File: src/rtl/bpsk_word_collector.sv
// BPSK bit-to-word deserialiser with ready/valid output, overflow and idle timeout.
// Optional trailing even-parity bit per word when COLLECT_PARITY_EN is defined.
module bpsk_word_collector #(
   parameter int WORD_W    = 32,
   parameter int MSB_FIRST = 0,
   parameter int TIMEOUT   = 0
) (
   input  logic              CLK,
   input  logic              RST,
   input  logic              valid_i,
   input  logic              data_i,
   input  logic              sof_i,
   input  logic              ready_i,
   input  logic              clr_ovf_i,
   output logic              valid_o,
   output logic [WORD_W-1:0] data_o,
   output logic              overflow_o,
   output logic              abort_o,
   output logic              parity_err_o
);

`ifdef COLLECT_PARITY_EN
   localparam int NB = WORD_W + 1;
`else
   localparam int NB = WORD_W;
`endif
   localparam int CW = (NB > 1) ? $clog2(NB) : 1;
   localparam int IW = (TIMEOUT > 1) ? $clog2(TIMEOUT) : 1;

   logic [WORD_W-1:0] sr_q, sr_d, sr_shift, word;
   logic [CW-1:0]     cnt_q, cnt_d;
   logic [IW-1:0]     idle_q, idle_d;
   logic              valid_q, valid_d;
   logic [WORD_W-1:0] data_q, data_d;
   logic              ovf_q, ovf_d;
   logic              abort_q, abort_d;
   logic              complete, slot_free;
   logic              perr_word;

   always_comb begin
      if (MSB_FIRST != 0)
         sr_shift = {sr_q[WORD_W-2:0], data_i};
      else
         sr_shift = {data_i, sr_q[WORD_W-1:1]};
   end

`ifdef COLLECT_PARITY_EN
   // the final bit of a word is the parity bit; data is already in sr_q
   assign word      = sr_q;
   assign perr_word = ^{sr_q, data_i};
`else
   assign word      = sr_shift;
   assign perr_word = 1'b0;
`endif

   assign complete  = valid_i &&
                      (sof_i ? (NB == 1) : (cnt_q == CW'(NB - 1)));
   assign slot_free = !valid_q || ready_i;

   always_comb begin
      sr_d    = sr_q;
      cnt_d   = cnt_q;
      idle_d  = idle_q;
      abort_d = 1'b0;
      valid_d = valid_q;
      data_d  = data_q;
      ovf_d   = ovf_q;
      if (valid_i) begin
         sr_d   = sr_shift;
         idle_d = '0;
         if (sof_i) begin
            cnt_d   = complete ? '0 : CW'(1);
            abort_d = (cnt_q != '0);
         end else begin
            cnt_d = complete ? '0 : cnt_q + CW'(1);
         end
      end else if (TIMEOUT > 0 && cnt_q != '0) begin
         if (idle_q == IW'(TIMEOUT - 1)) begin
            cnt_d   = '0;
            idle_d  = '0;
            abort_d = 1'b1;
         end else begin
            idle_d = idle_q + IW'(1);
         end
      end else begin
         idle_d = '0;
      end
      if (clr_ovf_i)
         ovf_d = 1'b0;
      // a drop in the same cycle as a clear leaves overflow set
      if (complete && slot_free) begin
         valid_d = 1'b1;
         data_d  = word;
      end else if (complete) begin
         ovf_d = 1'b1;
      end else if (ready_i) begin
         valid_d = 1'b0;
      end
   end

   always_ff @(posedge CLK or negedge RST) begin
      if (!RST) begin
         sr_q    <= '0;
         cnt_q   <= '0;
         idle_q  <= '0;
         valid_q <= 1'b0;
         data_q  <= '0;
         ovf_q   <= 1'b0;
         abort_q <= 1'b0;
      end else begin
         sr_q    <= sr_d;
         cnt_q   <= cnt_d;
         idle_q  <= idle_d;
         valid_q <= valid_d;
         data_q  <= data_d;
         ovf_q   <= ovf_d;
         abort_q <= abort_d;
      end
   end

`ifdef COLLECT_PARITY_EN
   logic perr_q;

   always_ff @(posedge CLK or negedge RST) begin
      if (!RST)
         perr_q <= 1'b0;
      else if (complete && slot_free)
         perr_q <= perr_word;
   end

   assign parity_err_o = perr_q;
`else
   assign parity_err_o = perr_word;
`endif

   assign valid_o    = valid_q;
   assign data_o     = data_q;
   assign overflow_o = ovf_q;
   assign abort_o    = abort_q;

endmodule
File: config.mk
export PLATFORM = asap7
export DESIGN_NAME = bpsk_word_collector
export DESIGN_NICKNAME = d
export VERILOG_FILES = /design/src/rtl/bpsk_word_collector.sv
export SDC_FILE = /design/constraint.sdc
export NUM_CORES = 1
export LEC_CHECK = 0
export ABC_AREA = 1
export BUFFER_PORTS_ARGS = -buffer_cell BUFx2_ASAP7_75t_R
export CAP_MARGIN = 20
export CORE_MARGIN = 0.5
export CORE_UTILIZATION = 35
export CORNER = TC
export DETAILED_ROUTE_END_ITERATION = 6
export GPL_TIMING_DRIVEN = 0
export PLACE_DENSITY = 0.61
export SYNTH_ARGS = -nofsm -noshare
export SYNTH_HDL_FRONTEND = slang
export SYNTH_SLANG_ARGS = --single-unit
File: constraint.sdc
# times in ps, capacitances in fF
create_clock -name CLK -period 440 [get_ports CLK]
set_input_delay 22 -clock CLK [delete_from_list [all_inputs] [get_ports CLK]]
set_output_delay 22 -clock CLK [all_outputs]
set_load 1 [all_outputs]
Word level (Yosys, flattened, before mapping)
Cells that the tools add are included.
Storage, ports and cells
  register bits: 72
  latch bits: 0
  memory bits (writable): 0
  bits in read-only memories: 0
  bits of input ports: 7
  output and inout bits: 36
  word-level logic and storage cells: 28
  memories kept: 0
Operators by class
  $add $sub $neg: 1
  multiply operators: 0
  div/mod/pow operators: 0
  magnitude comparators: 0
  equal/unequal tests: 2
  shift-type cells: 0
  mux-type cells: 12
  bitwise gates (word level): 0
  reductions and logical operators: 7
Operators by type and width (number)
  1-bit 2-to-1 mux: 10
  5-bit 2-to-1 mux: 2
  5-bit by 1-bit adder with 5-bit output (second input constant): 1
  5-bit equality test (second input constant): 1
  5-bit nonzero test: 1
  1-bit logical AND: 2
  2-bit by 1-bit != test with 1-bit output (second input constant): 1
  2-bit AND reduction: 1
  2-bit nonzero test: 1
  1-bit zero test: 1
  1-bit logical OR: 1

Logic depth before layout (Yosys ltp)
Gate-level depths: netlist of the first run.
  depth in word-level cells: 6
  mapped depth: 7
  depth with buffers taken out: 6

Worst setup path after synthesis of the first run
OpenSTA, ideal clock, no wires.
  path type: register -> register
  start point: register cnt_q[0]
  end point: register data_q[23] (netlist: data_o[23])
  arrival time: 207.6 ps
  setup slack: 210.8 ps
  stages on the path, launching flop included: 8
  period minus slack after synthesis: 229.2 ps
  cell sequence: DFFASRHQNx1 > NOR2x2 > INVx3 > NOR2x2 > NAND2x2 > BUFx6f > OAI21x1 > NAND2x2
On the way
  longest elaborated chain between the ends: 4
RTL lines
  start: declaration: line 31  | logic [CW-1:0] cnt_q, cnt_d;
  start signal: assignment: line 112  | cnt_q <= cnt_d;
  5-bit equality test: line 57  | (sof_i ? (NB == 1) : (cnt_q == CW'(NB - 1)));
  1-bit 2-to-1 mux: line 57
  1-bit logical AND: line 56  | assign complete = valid_i &&
  1-bit logical AND: line 91  | if (complete && slot_free) begin
  end signal: assignment: line 115  | data_q <= data_d;
  end: declaration: line 34  | logic [WORD_W-1:0] data_q, data_d;
No other way between the ends.
A chain may end at the register's enable or synchronous reset.

Final worst setup path of the first run
Ends and elaborated chain as after synthesis.

==> flow_summary.toml, run 1 <==
[placement]
numPortBuffers = 41
hpwl_microns = 617.9
gp_congestion = 0.5219
preCtsSetupSlack_ps = 193.7
placed_cell_area_sq_um = 63.29
placed_cells = 559

[floorplanning]
die-area_sq_um = 181.8
die_x_microns = 13.49
initial_utilization_pct = 35.37
fp.coreArea_sq_um = 154.3
ioPinCount = 43
row_count = 46
fp.dieH_microns = 13.49

[clock_tree]
root_buffer = "BUFx4"
h-tree-depth = 3
postCtsSetupBuffers = 0
clkSlewWorstSetupHoldPaths_ps = 20
clock_path_buffers = 2
numCtsBuffers = 9
cts_tree = "done"
clock_latency_ps = 63
clock_sinks = 71

[global_route]
grt_util_all_layers_pct = 6.641
grt_start_max_net_pins = 72
grt_pass1_wl_microns = 1516
overflow = 0
grt_pass1_vias = 3177

[sta]
rsz0062_at_grt = "no"
layout_setup_ws_ps = 193.1
drv_slew = 0
hold_viol = 0
fin_setup_tns_ps = 0
fmaxAchievable_ghz = 4.050
clock_skew_ps = 3.565
min_period_over_period_pct = 56.12
fin_crit_ps = 246.9
worstMarginPinSlew_ps = 91.75
slew_headroom_pct = 71.33
finalSetupViolCount = 0

[setup_path]
worst_setup_path_end_kind = "register"
startpoint = "cnt_q[0]"
timing.rr.end = "data_o[23]"
path_class = "register to register"
timing.rr.start = "cnt_q[0]"
cp-endpoint = "data_o[23]"
crit_path_start_kind = "register"
crit_path_max_fanout = 10
cp_data_required_time_ps = 484
r2r_slack_ps = 193
crit_arrival_ps = 291
rr_worst_depth = 7

[synth]
ys_ff_latch = 71
ys_seq_area_share_pct = 49.33
ys_types = 24
yosys.area.top_type = "DFFASRHQNx1"
synth_area_per_cell_sq_um = 0.1533
ys_warn_count = 1
synth_area_sq_um = 54.56
syn_inst = 356
synth_top_area_share_pct = 49.33
synth_area_leaders = "DFFASRHQNx1 (49%), NAND3x1 (9.4%), NAND2x2 (8.3%)"

[job]
maxCapViolations = 0

[cells_and_area]
layout_commonest_cell = "INVx1"
layout.nets = 500
area_growth_pct = 21.73
drive_above_1_share_pct = 27.36
final_cell_mix = "INVx1 (73), BUFx2 (71), DFFASRHQNx1 (71), TIEHIx1 (71), AO21x1 (34)"
fin_cells = 589
diodes = 0
design_area_sq_um = 66.41

[detailed_routing]
vias_per_cell = 5.525
drc = 0
final_antenna_net_count = 0
dr_total_vias = 3254
totalWireLength_microns = 880
drt_iter0_drc = 22
first_pass_iters = 3
avgRoutedWirePerCell_microns = 1.494

[worst_hold_path]
hp-class = "input port to asynchronous set/reset pin"

[power]
power_mw = 0.3389
powerDensity_mw_per_mm2 = 5103
vdd_drop_max_mv = 1.449
p_leak_nw = 48.30

[run_status]
status = "complete, no violations"
synth_stat cells:
cell,count
AND2x2,2
AND3x1,1
AO21x1,34
AO32x1,1
AOI21x1,1
BUFx12f,3
BUFx2,13
BUFx3,1
BUFx6f,3
DFFASRHQNx1,71
INVx1,73
INVx2,2
INVx3,2
NAND2x1,10
NAND2x2,31
NAND3x1,32
NOR2x1,32
NOR2x2,6
OA21x2,2
OAI21x1,32
OAI22x1,1
OR3x1,1
TIEHIx1,1
TIELOx1,1
critical path: stages (launching register included):
cell         delay [ps]
DFFASRHQNx1          79
NOR2x2               30
INVx3                15
NOR2x2               12
NAND2x2              27
BUFx6f               31
OAI21x1              16
NAND2x2              15
logic make-up (layout without fill, tap and decap cells):
| family | after synthesis | in the layout | synth area share (%) |
|---|---|---|---|
| and+or+nand+nor | 115 | 115 | 26.67 |
| buffers and inverters | 97 | 168 | 10.48 |
| AOI/OAI and AO/OA | 71 | 71 | 13.36 |
| other | 2 | 72 | 0.1603 |
| DFF | 71 | 71 | 49.33 |
repair_timing:
| item | CTS | global route |
|---|---|---|
| hold endpoints to repair | 5 | 22 |
| hold buffers | 8 | 5 |
| setup endpoints to repair | 0 | 0 |
| resized for setup | 0 | 0 |
sequential cells by signal, indices dropped and copies added, names as in the netlist:
signal	count
cnt_q	5
abort_o	1
sr_q	31
valid_o	1
data_o	32
overflow_o	1
report_power, final:
| part | total [mW] | switching [mW] | leakage (nW) | internal (mW) |
|---|---|---|---|---|
| sequential | 0.156 | 0.0137 | 10.5 | 0.143 |
| clock | 0.123 | 0.0603 | 1.89 | 0.0625 |
| combinational | 0.0598 | 0.0362 | 35.9 | 0.0236 |
| total | 0.339 | 0.110 | 48.3 | 0.229 |
worst min path at each step:
stage	to	cells after the start	startpoint
3_3_place_gp	overflow_o	2	clr_ovf_i
3_5_place_dp	overflow_o	2	clr_ovf_i
4_1_cts	abort_o	3	sof_i
2_1_floorplan	abort_o	0	RST
6_report	data_o[1]	4	RST
5_1_grt	sr_q[2]	4	RST
layout make-up:
type,instances,area [sq um]
Buffer,20,2.260
Clock buffer,15,1.589
Fill cell,779,87.84
Inverter,77,3.455
Multi-Input combinational cell,186,21.84
Sequential cell,71,26.91
Tap cell,92,2.683
Tie cell,72,3.149
Timing Repair Buffer,56,4.520
metal layers:
| metal | up-vias | wire, microns | share of wire (%) | track usage [%] |
|---|---|---|---|---|
| M1 | 1281 | - | - | - |
| M2 | 1813 | 358 | 41 | 14.81 |
| M3 | 125 | 437 | 50 | 13.10 |
| M4 | 35 | 61 | 6.9 | 2.765 |
| M5 | 0 | 22 | 2.5 | 1.913 |
| M6 | 0 | 0 | 0 | 0 |
| M7 | - | 0 | 0 | 0 |
per-stage QoR:
stage | hold WS, ps | utilization [%]
3_5_place_dp | 34.78 | 41.03
6_report | 7.812 | 43.05
2_1_floorplan | 0.8373 | -
4_1_cts | 0.1393 | 42.44
5_1_grt | 5.408 | 43.05
3_3_place_gp | 34.69 | 41.03
(Power assumes the default switching activity.)
==> inputs of run 2 (changes only) <==
==> constraint.sdc (replaced) <==
# times in ps, capacitances in fF
create_clock -name CLK -period 240 [get_ports CLK]
set_input_delay 12 -clock CLK [delete_from_list [all_inputs] [get_ports CLK]]
set_output_delay 12 -clock CLK [all_outputs]
set_load 1 [all_outputs]
==> flow_summary.toml, run 2 (synthesis results as in run 1) <==
[clock_tree]
clock_sinks = 71
root_buffer = "BUFx4"
h-tree-depth = 3
numCtsBuffers = 9
cts_tree = "done"
clkSlewWorstSetupHoldPaths_ps = 21
clock_latency_ps = 62
clock_path_buffers = 2

[setup_path]
crit_buf_inv = 2
path_class = "register to register"
cp_common_cell = "NAND2x2"
crit_path_start_kind = "register"
cp_data_required_time_ps = 285
cp_slowest_cell = "DFFASRHQNx1"
timing.rr.start = "cnt_q[2]"
r2r_slack_ps = 9
worst_setup_path_end_kind = "register"
worstPathCellList = "NOR2x2 > NAND2x2 > INVx3 > NAND2x2 > BUFx6f > OAI21x1 > NAND2x2"
crit_path_max_fanout = 10
critical_path.max_stage_delay_ps = 70
timing.rr.end = "data_o[24]"
cp_top_family = "simple AND/OR/NAND/NOR gates"
rr_worst_depth = 7
crit_arrival_ps = 275

[worst_hold_path]
hp-class = "input port to register"
holdPathStages = 5
hp-start = "clr_ovf_i"
holdPathEnd = "overflow_o"

[floorplanning]
ioPinCount = 43
row_count = 46
die_x_microns = 13.49
fp.dieH_microns = 13.49
fp.coreArea_sq_um = 154.3
initial_utilization_pct = 35.37
die-area_sq_um = 181.8

[global_route]
overflow = 0
grt_start_max_net_pins = 72
grt_pass1_vias = 3226
grt_pass1_wl_microns = 1528
grt_util_all_layers_pct = 6.689

[sta]
drv_slew = 0
finalSetupViolCount = 0
fin_crit_ps = 230.6
fmaxAchievable_ghz = 4.337
clock_skew_ps = 3.560
hold_viol = 0
timing.hold.ws_ps = 4.074
worstMarginPinSlew_ps = 92.24
min_period_over_period_pct = 96.08
slew_headroom_pct = 71.18
rsz0062_at_grt = "yes"

[detailed_routing]
vias_per_cell = 5.582
final_antenna_net_count = 0
drt_iter0_drc = 30
avgRoutedWirePerCell_microns = 1.490
totalWireLength_microns = 891
drc = 0
dr_total_vias = 3338
first_pass_iters = 4

[cells_and_area]
area_growth_pct = 23.22
layout.nets = 509
layout_commonest_cell = "INVx1"
diodes = 0
final_cell_mix = "INVx1 (73), DFFASRHQNx1 (71), TIEHIx1 (71)"
largest_reg_flops = 32
drive_above_1_share_pct = 28.66
fin_cells = 598

[placement]
placed_cells = 559
hpwl_microns = 617.9
numPortBuffers = 41
gp_congestion = 0.5219

[power]
p_leak_nw = 49.98
powerDensity_mw_per_mm2 = 9344
vdd_drop_max_mv = 2.659

[run_status]
status = "complete, no violations"

[job]
maxCapViolations = 0
-- run 2: cell count changes in the layout (fill, tap and decap cells not counted) --
cell | before | now
BUFx2 | 71 | 69
BUFx3 | 1 | 12
-- run 2: metal layers --
layer  global-route usage (%)  routed length, microns
M2                      14.81                     356
M3                      13.17                     442
M4                      2.787                      66
M5                      2.075                      26
M6                          0                       0
M7                          0                       0
-- run 2: cell type report --
type	instances	area (sq um)
timing repair buffer	65	5.293
sequential	71	26.91
multi-input combinational	186	21.84
tie	72	3.149
buffer	20	2.304
inverter	77	3.455
fill	785	87.03
clock buffer	15	1.589
tap	92	2.683
-- run 2: worst max-delay path by stage --
stage               depth (start not counted)    endpoint  startpoint  slack (ps)
finish                                      7  data_o[24]    cnt_q[2]           9
global route                                7  data_o[18]    cnt_q[3]          -1
CTS                                         7  data_o[18]    cnt_q[1]           1
detailed placement                          7  data_o[18]    cnt_q[0]          -6
global placement                            7   data_o[5]    cnt_q[0]          -5
floorplan                                   7  data_o[23]    cnt_q[0]          11
-- run 2: timing repair --
action                                  4_1_cts  5_1_grt
hold endpoints to repair                      8       20
resized for setup                             0        3
gates cloned                                  0        0
setup buffers                                 3        5
hold buffers                                 10        4
pin swaps                                     0        5
endpoints found under the setup margin       28       29
-- run 2: power breakdown --
group	switching (mW)	internal, mW
clock	0.111	0.115
combinational	0.0702	0.0482
sequential	0.0232	0.261
total	0.204	0.424
-- run 2: metrics by stage --
step	area (sq um)	total power, mW	setup TNS [ps]	util [%]	setup slack [ps]
2_1_floorplan	57.62	0.3756	0	-	10.77
3_3_place_gp	63.29	0.3934	-108.2	41.03	-5.112
3_5_place_dp	63.29	0.3951	-130.5	41.03	-6.306
4_1_cts	65.87	0.6294	0	42.70	1.317
5_1_grt	67.23	0.6562	-1.941	43.58	-1.240
6_report	67.23	0.6282	0	43.58	9.410
-- run 2: tightest hold or removal path, stage by stage --
cell     delay (ps)
BUFx2            13
BUFx2            15
BUFx2            16
OAI22x1           8
BUFx2            18
==> inputs of run 3 (changes only) <==
--- a/config.mk
+++ b/config.mk
@@ -8,12 +8,16 @@
 export ABC_AREA = 1
 export BUFFER_PORTS_ARGS = -buffer_cell BUFx2_ASAP7_75t_R
 export CAP_MARGIN = 20
+export CELL_PAD_IN_SITES_DETAIL_PLACEMENT = 1
+export CELL_PAD_IN_SITES_GLOBAL_PLACEMENT = 1
 export CORE_MARGIN = 0.5
 export CORE_UTILIZATION = 35
 export CORNER = TC
+export CTS_BUF_LIST = BUFx8_ASAP7_75t_R
+export CTS_CLUSTER_SIZE = 28
 export DETAILED_ROUTE_END_ITERATION = 6
 export GPL_TIMING_DRIVEN = 0
-export PLACE_DENSITY = 0.61
+export PLACE_DENSITY = 0.7
 export SYNTH_ARGS = -nofsm -noshare
 export SYNTH_HDL_FRONTEND = slang
 export SYNTH_SLANG_ARGS = --single-unit
==> flow_summary.toml, run 3 (synthesis results as in run 1) <==
[run_status]
status = "complete, no violations"

[detailed_routing]
drc = 0
first_pass_iters = 4
drt_iter0_drc = 69
totalWireLength_microns = 956
final_antenna_net_count = 0
dr_total_vias = 3350
vias_per_cell = 5.621
avgRoutedWirePerCell_microns = 1.604

[global_route]
m4_usage_pct = 2.322
m2_usage_pct = 15.44
grt_start_max_net_pins = 31
overflow = 0
grt_pass1_vias = 3434
grt_pass1_wl_microns = 1613
busiest_layer = "M2"
m3_usage_pct = 14.60
grt_util_all_layers_pct = 7.078

[sta]
rsz0062_at_grt = "no"
drv_slew = 0
slew_headroom_pct = 71.33
fmaxAchievable_ghz = 4.337
min_period_over_period_pct = 96.06
clock_skew_ps = 2.709
hold_viol = 0
layout_setup_ws_ps = 9.448
fin_crit_ps = 230.6
finalSetupViolCount = 0
worstMarginPinSlew_ps = 91.74

[floorplanning]
fp.coreArea_sq_um = 154.3
die-area_sq_um = 181.8
die_x_microns = 13.49
fp.dieH_microns = 13.49
ioPinCount = 43
initial_utilization_pct = 35.37
row_count = 46

[power]
p_comb_share_pct = 17.5
seq_power_share_pct = 42.2
p_leak_nw = 50.75
pwr-share-clk_pct = 40.3
vdd_drop_max_mv = 2.680
p_switching_mw = 0.2200
p_int_mw = 0.4576
powerDensity_mw_per_mm2 = 10030
switching_share_pct = 32.47

[cells_and_area]
layout_commonest_cell = "INVx1"
diodes = 0
final_cell_mix = "INVx1 (74), DFFASRHQNx1 (71), TIEHIx1 (71)"
drive_above_1_share_pct = 28.17
fin_util_pct = 43.80
layout.nets = 507
fillers = 962
largest_reg_flops = 32
area_growth_pct = 23.84

[clock_tree]
root_buffer = "BUFx8"
h-tree-depth = 3
clock_latency_ps = 53
numCtsBuffers = 9
clkSlewWorstSetupHoldPaths_ps = 15
clock_path_buffers = 2
clock_sinks = 71
cts_tree = "done"

[setup_path]
critical_path.max_stage_delay_ps = 69
path_class = "register to register"
crit_path_max_fanout = 10
crit_buf_inv = 2
cp_slowest_cell = "DFFASRHQNx1"
crit_path_start_kind = "register"
r2r_slack_ps = 9
cp_common_cell = "NAND2x2"
cp_top_family = "simple AND/OR/NAND/NOR gates"
worst_setup_path_end_kind = "register"
cp_data_required_time_ps = 275
worstPathCellList = "NOR2x2 > NAND2x2 > INVx3 > NAND2x2 > BUFx6f > OAI21x1 > NAND2x2"
crit_arrival_ps = 265

[placement]
hpwl_microns = 683.2
gp_congestion = 0.5143
preCtsSetupSlack_ps = -7.632
numPortBuffers = 41

[worst_hold_path]
hp-class = "input port to register"

[job]
maxCapViolations = 0
## run 3: cell types whose count changed in the layout (fill, tap and decap cells not counted), sizes merged
cell  before  now
BUF      100   93
INV       77   82
## run 3: stage by stage
stage | TNS [ps] | total power [mW] | area [sq um] | hold WS (ps) | std cells
3_3_place_gp | -134.4 | 0.3937 | 63.29 | 24.77 | 559
2_1_floorplan | 0 | 0.3756 | 57.62 | -9.163 | 426
6_report | 0 | 0.6777 | 67.56 | 4.010 | 596
4_1_cts | 0 | 0.6837 | 67.08 | 1.270 | 591
5_1_grt | 0 | 0.7054 | 67.56 | 2.287 | 596
3_5_place_dp | -172.1 | 0.3991 | 63.88 | 24.97 | 561
## run 3: final timing paths
kind,start,to,cells after the start
worst min register to register,data_o[16],data_o[16],3
worst max-delay path,cnt_q[3],data_o[19],7
max in group asynchronous,RST,sr_q[17],4
worst min-delay path,sof_i,abort_o,3
min in group asynchronous,RST,data_o[3],4
worst max register to register,cnt_q[3],data_o[19],7
## run 3: repair_timing
action | CTS | global route
pin swaps | 0 | 1
hold buffers | 11 | 0
setup buffers | 4 | 5
hold endpoints to repair | 24 | 0
endpoints found under the setup margin | 28 | 21
resized for setup | 0 | 3
## run 3: power groups by stage
stage          logic (mW)  clock network [mW]  registers [mW]
3_3_place_gp        0.101                   0           0.293
4_1_cts             0.118               0.280           0.286
3_5_place_dp        0.106                   0           0.294
5_1_grt             0.126               0.292           0.288
6_report            0.119               0.273           0.286
2_1_floorplan      0.0849                   0           0.291
## run 3: area by class of cell
type / instances / area (sq um) / share of cell area, %
plain buffers: 20 / 2.304 / 3.410
inverters: 77 / 3.455 / 5.114
repair buffers: 63 / 5.161 / 7.639
tie cells: 72 / 3.149 / 4.661
multi-input cells: 186 / 21.84 / 32.33
flip-flops and latches: 71 / 26.91 / 39.84
clock buffers: 10 / 1.750 / 2.590
clock inverters: 5 / 0.3062 / 0.4532
well taps: 92 / 2.683 / 3.971
## run 3: layer usage
layer | routed length [microns] | vias to the layer above
M7 | 0 | -
M6 | 0 | 0
M5 | 22 | 0
M4 | 47 | 28
M3 | 498 | 100
M2 | 387 | 1927
M1 | - | 1295
## run 3: worst reg2reg max path: stages, from the launching register on
cell	delay, ps
DFFASRHQNx1	69
NOR2x2	21
NAND2x2	21
INVx3	11
NAND2x2	23
BUFx6f	33
OAI21x1	18
NAND2x2	15
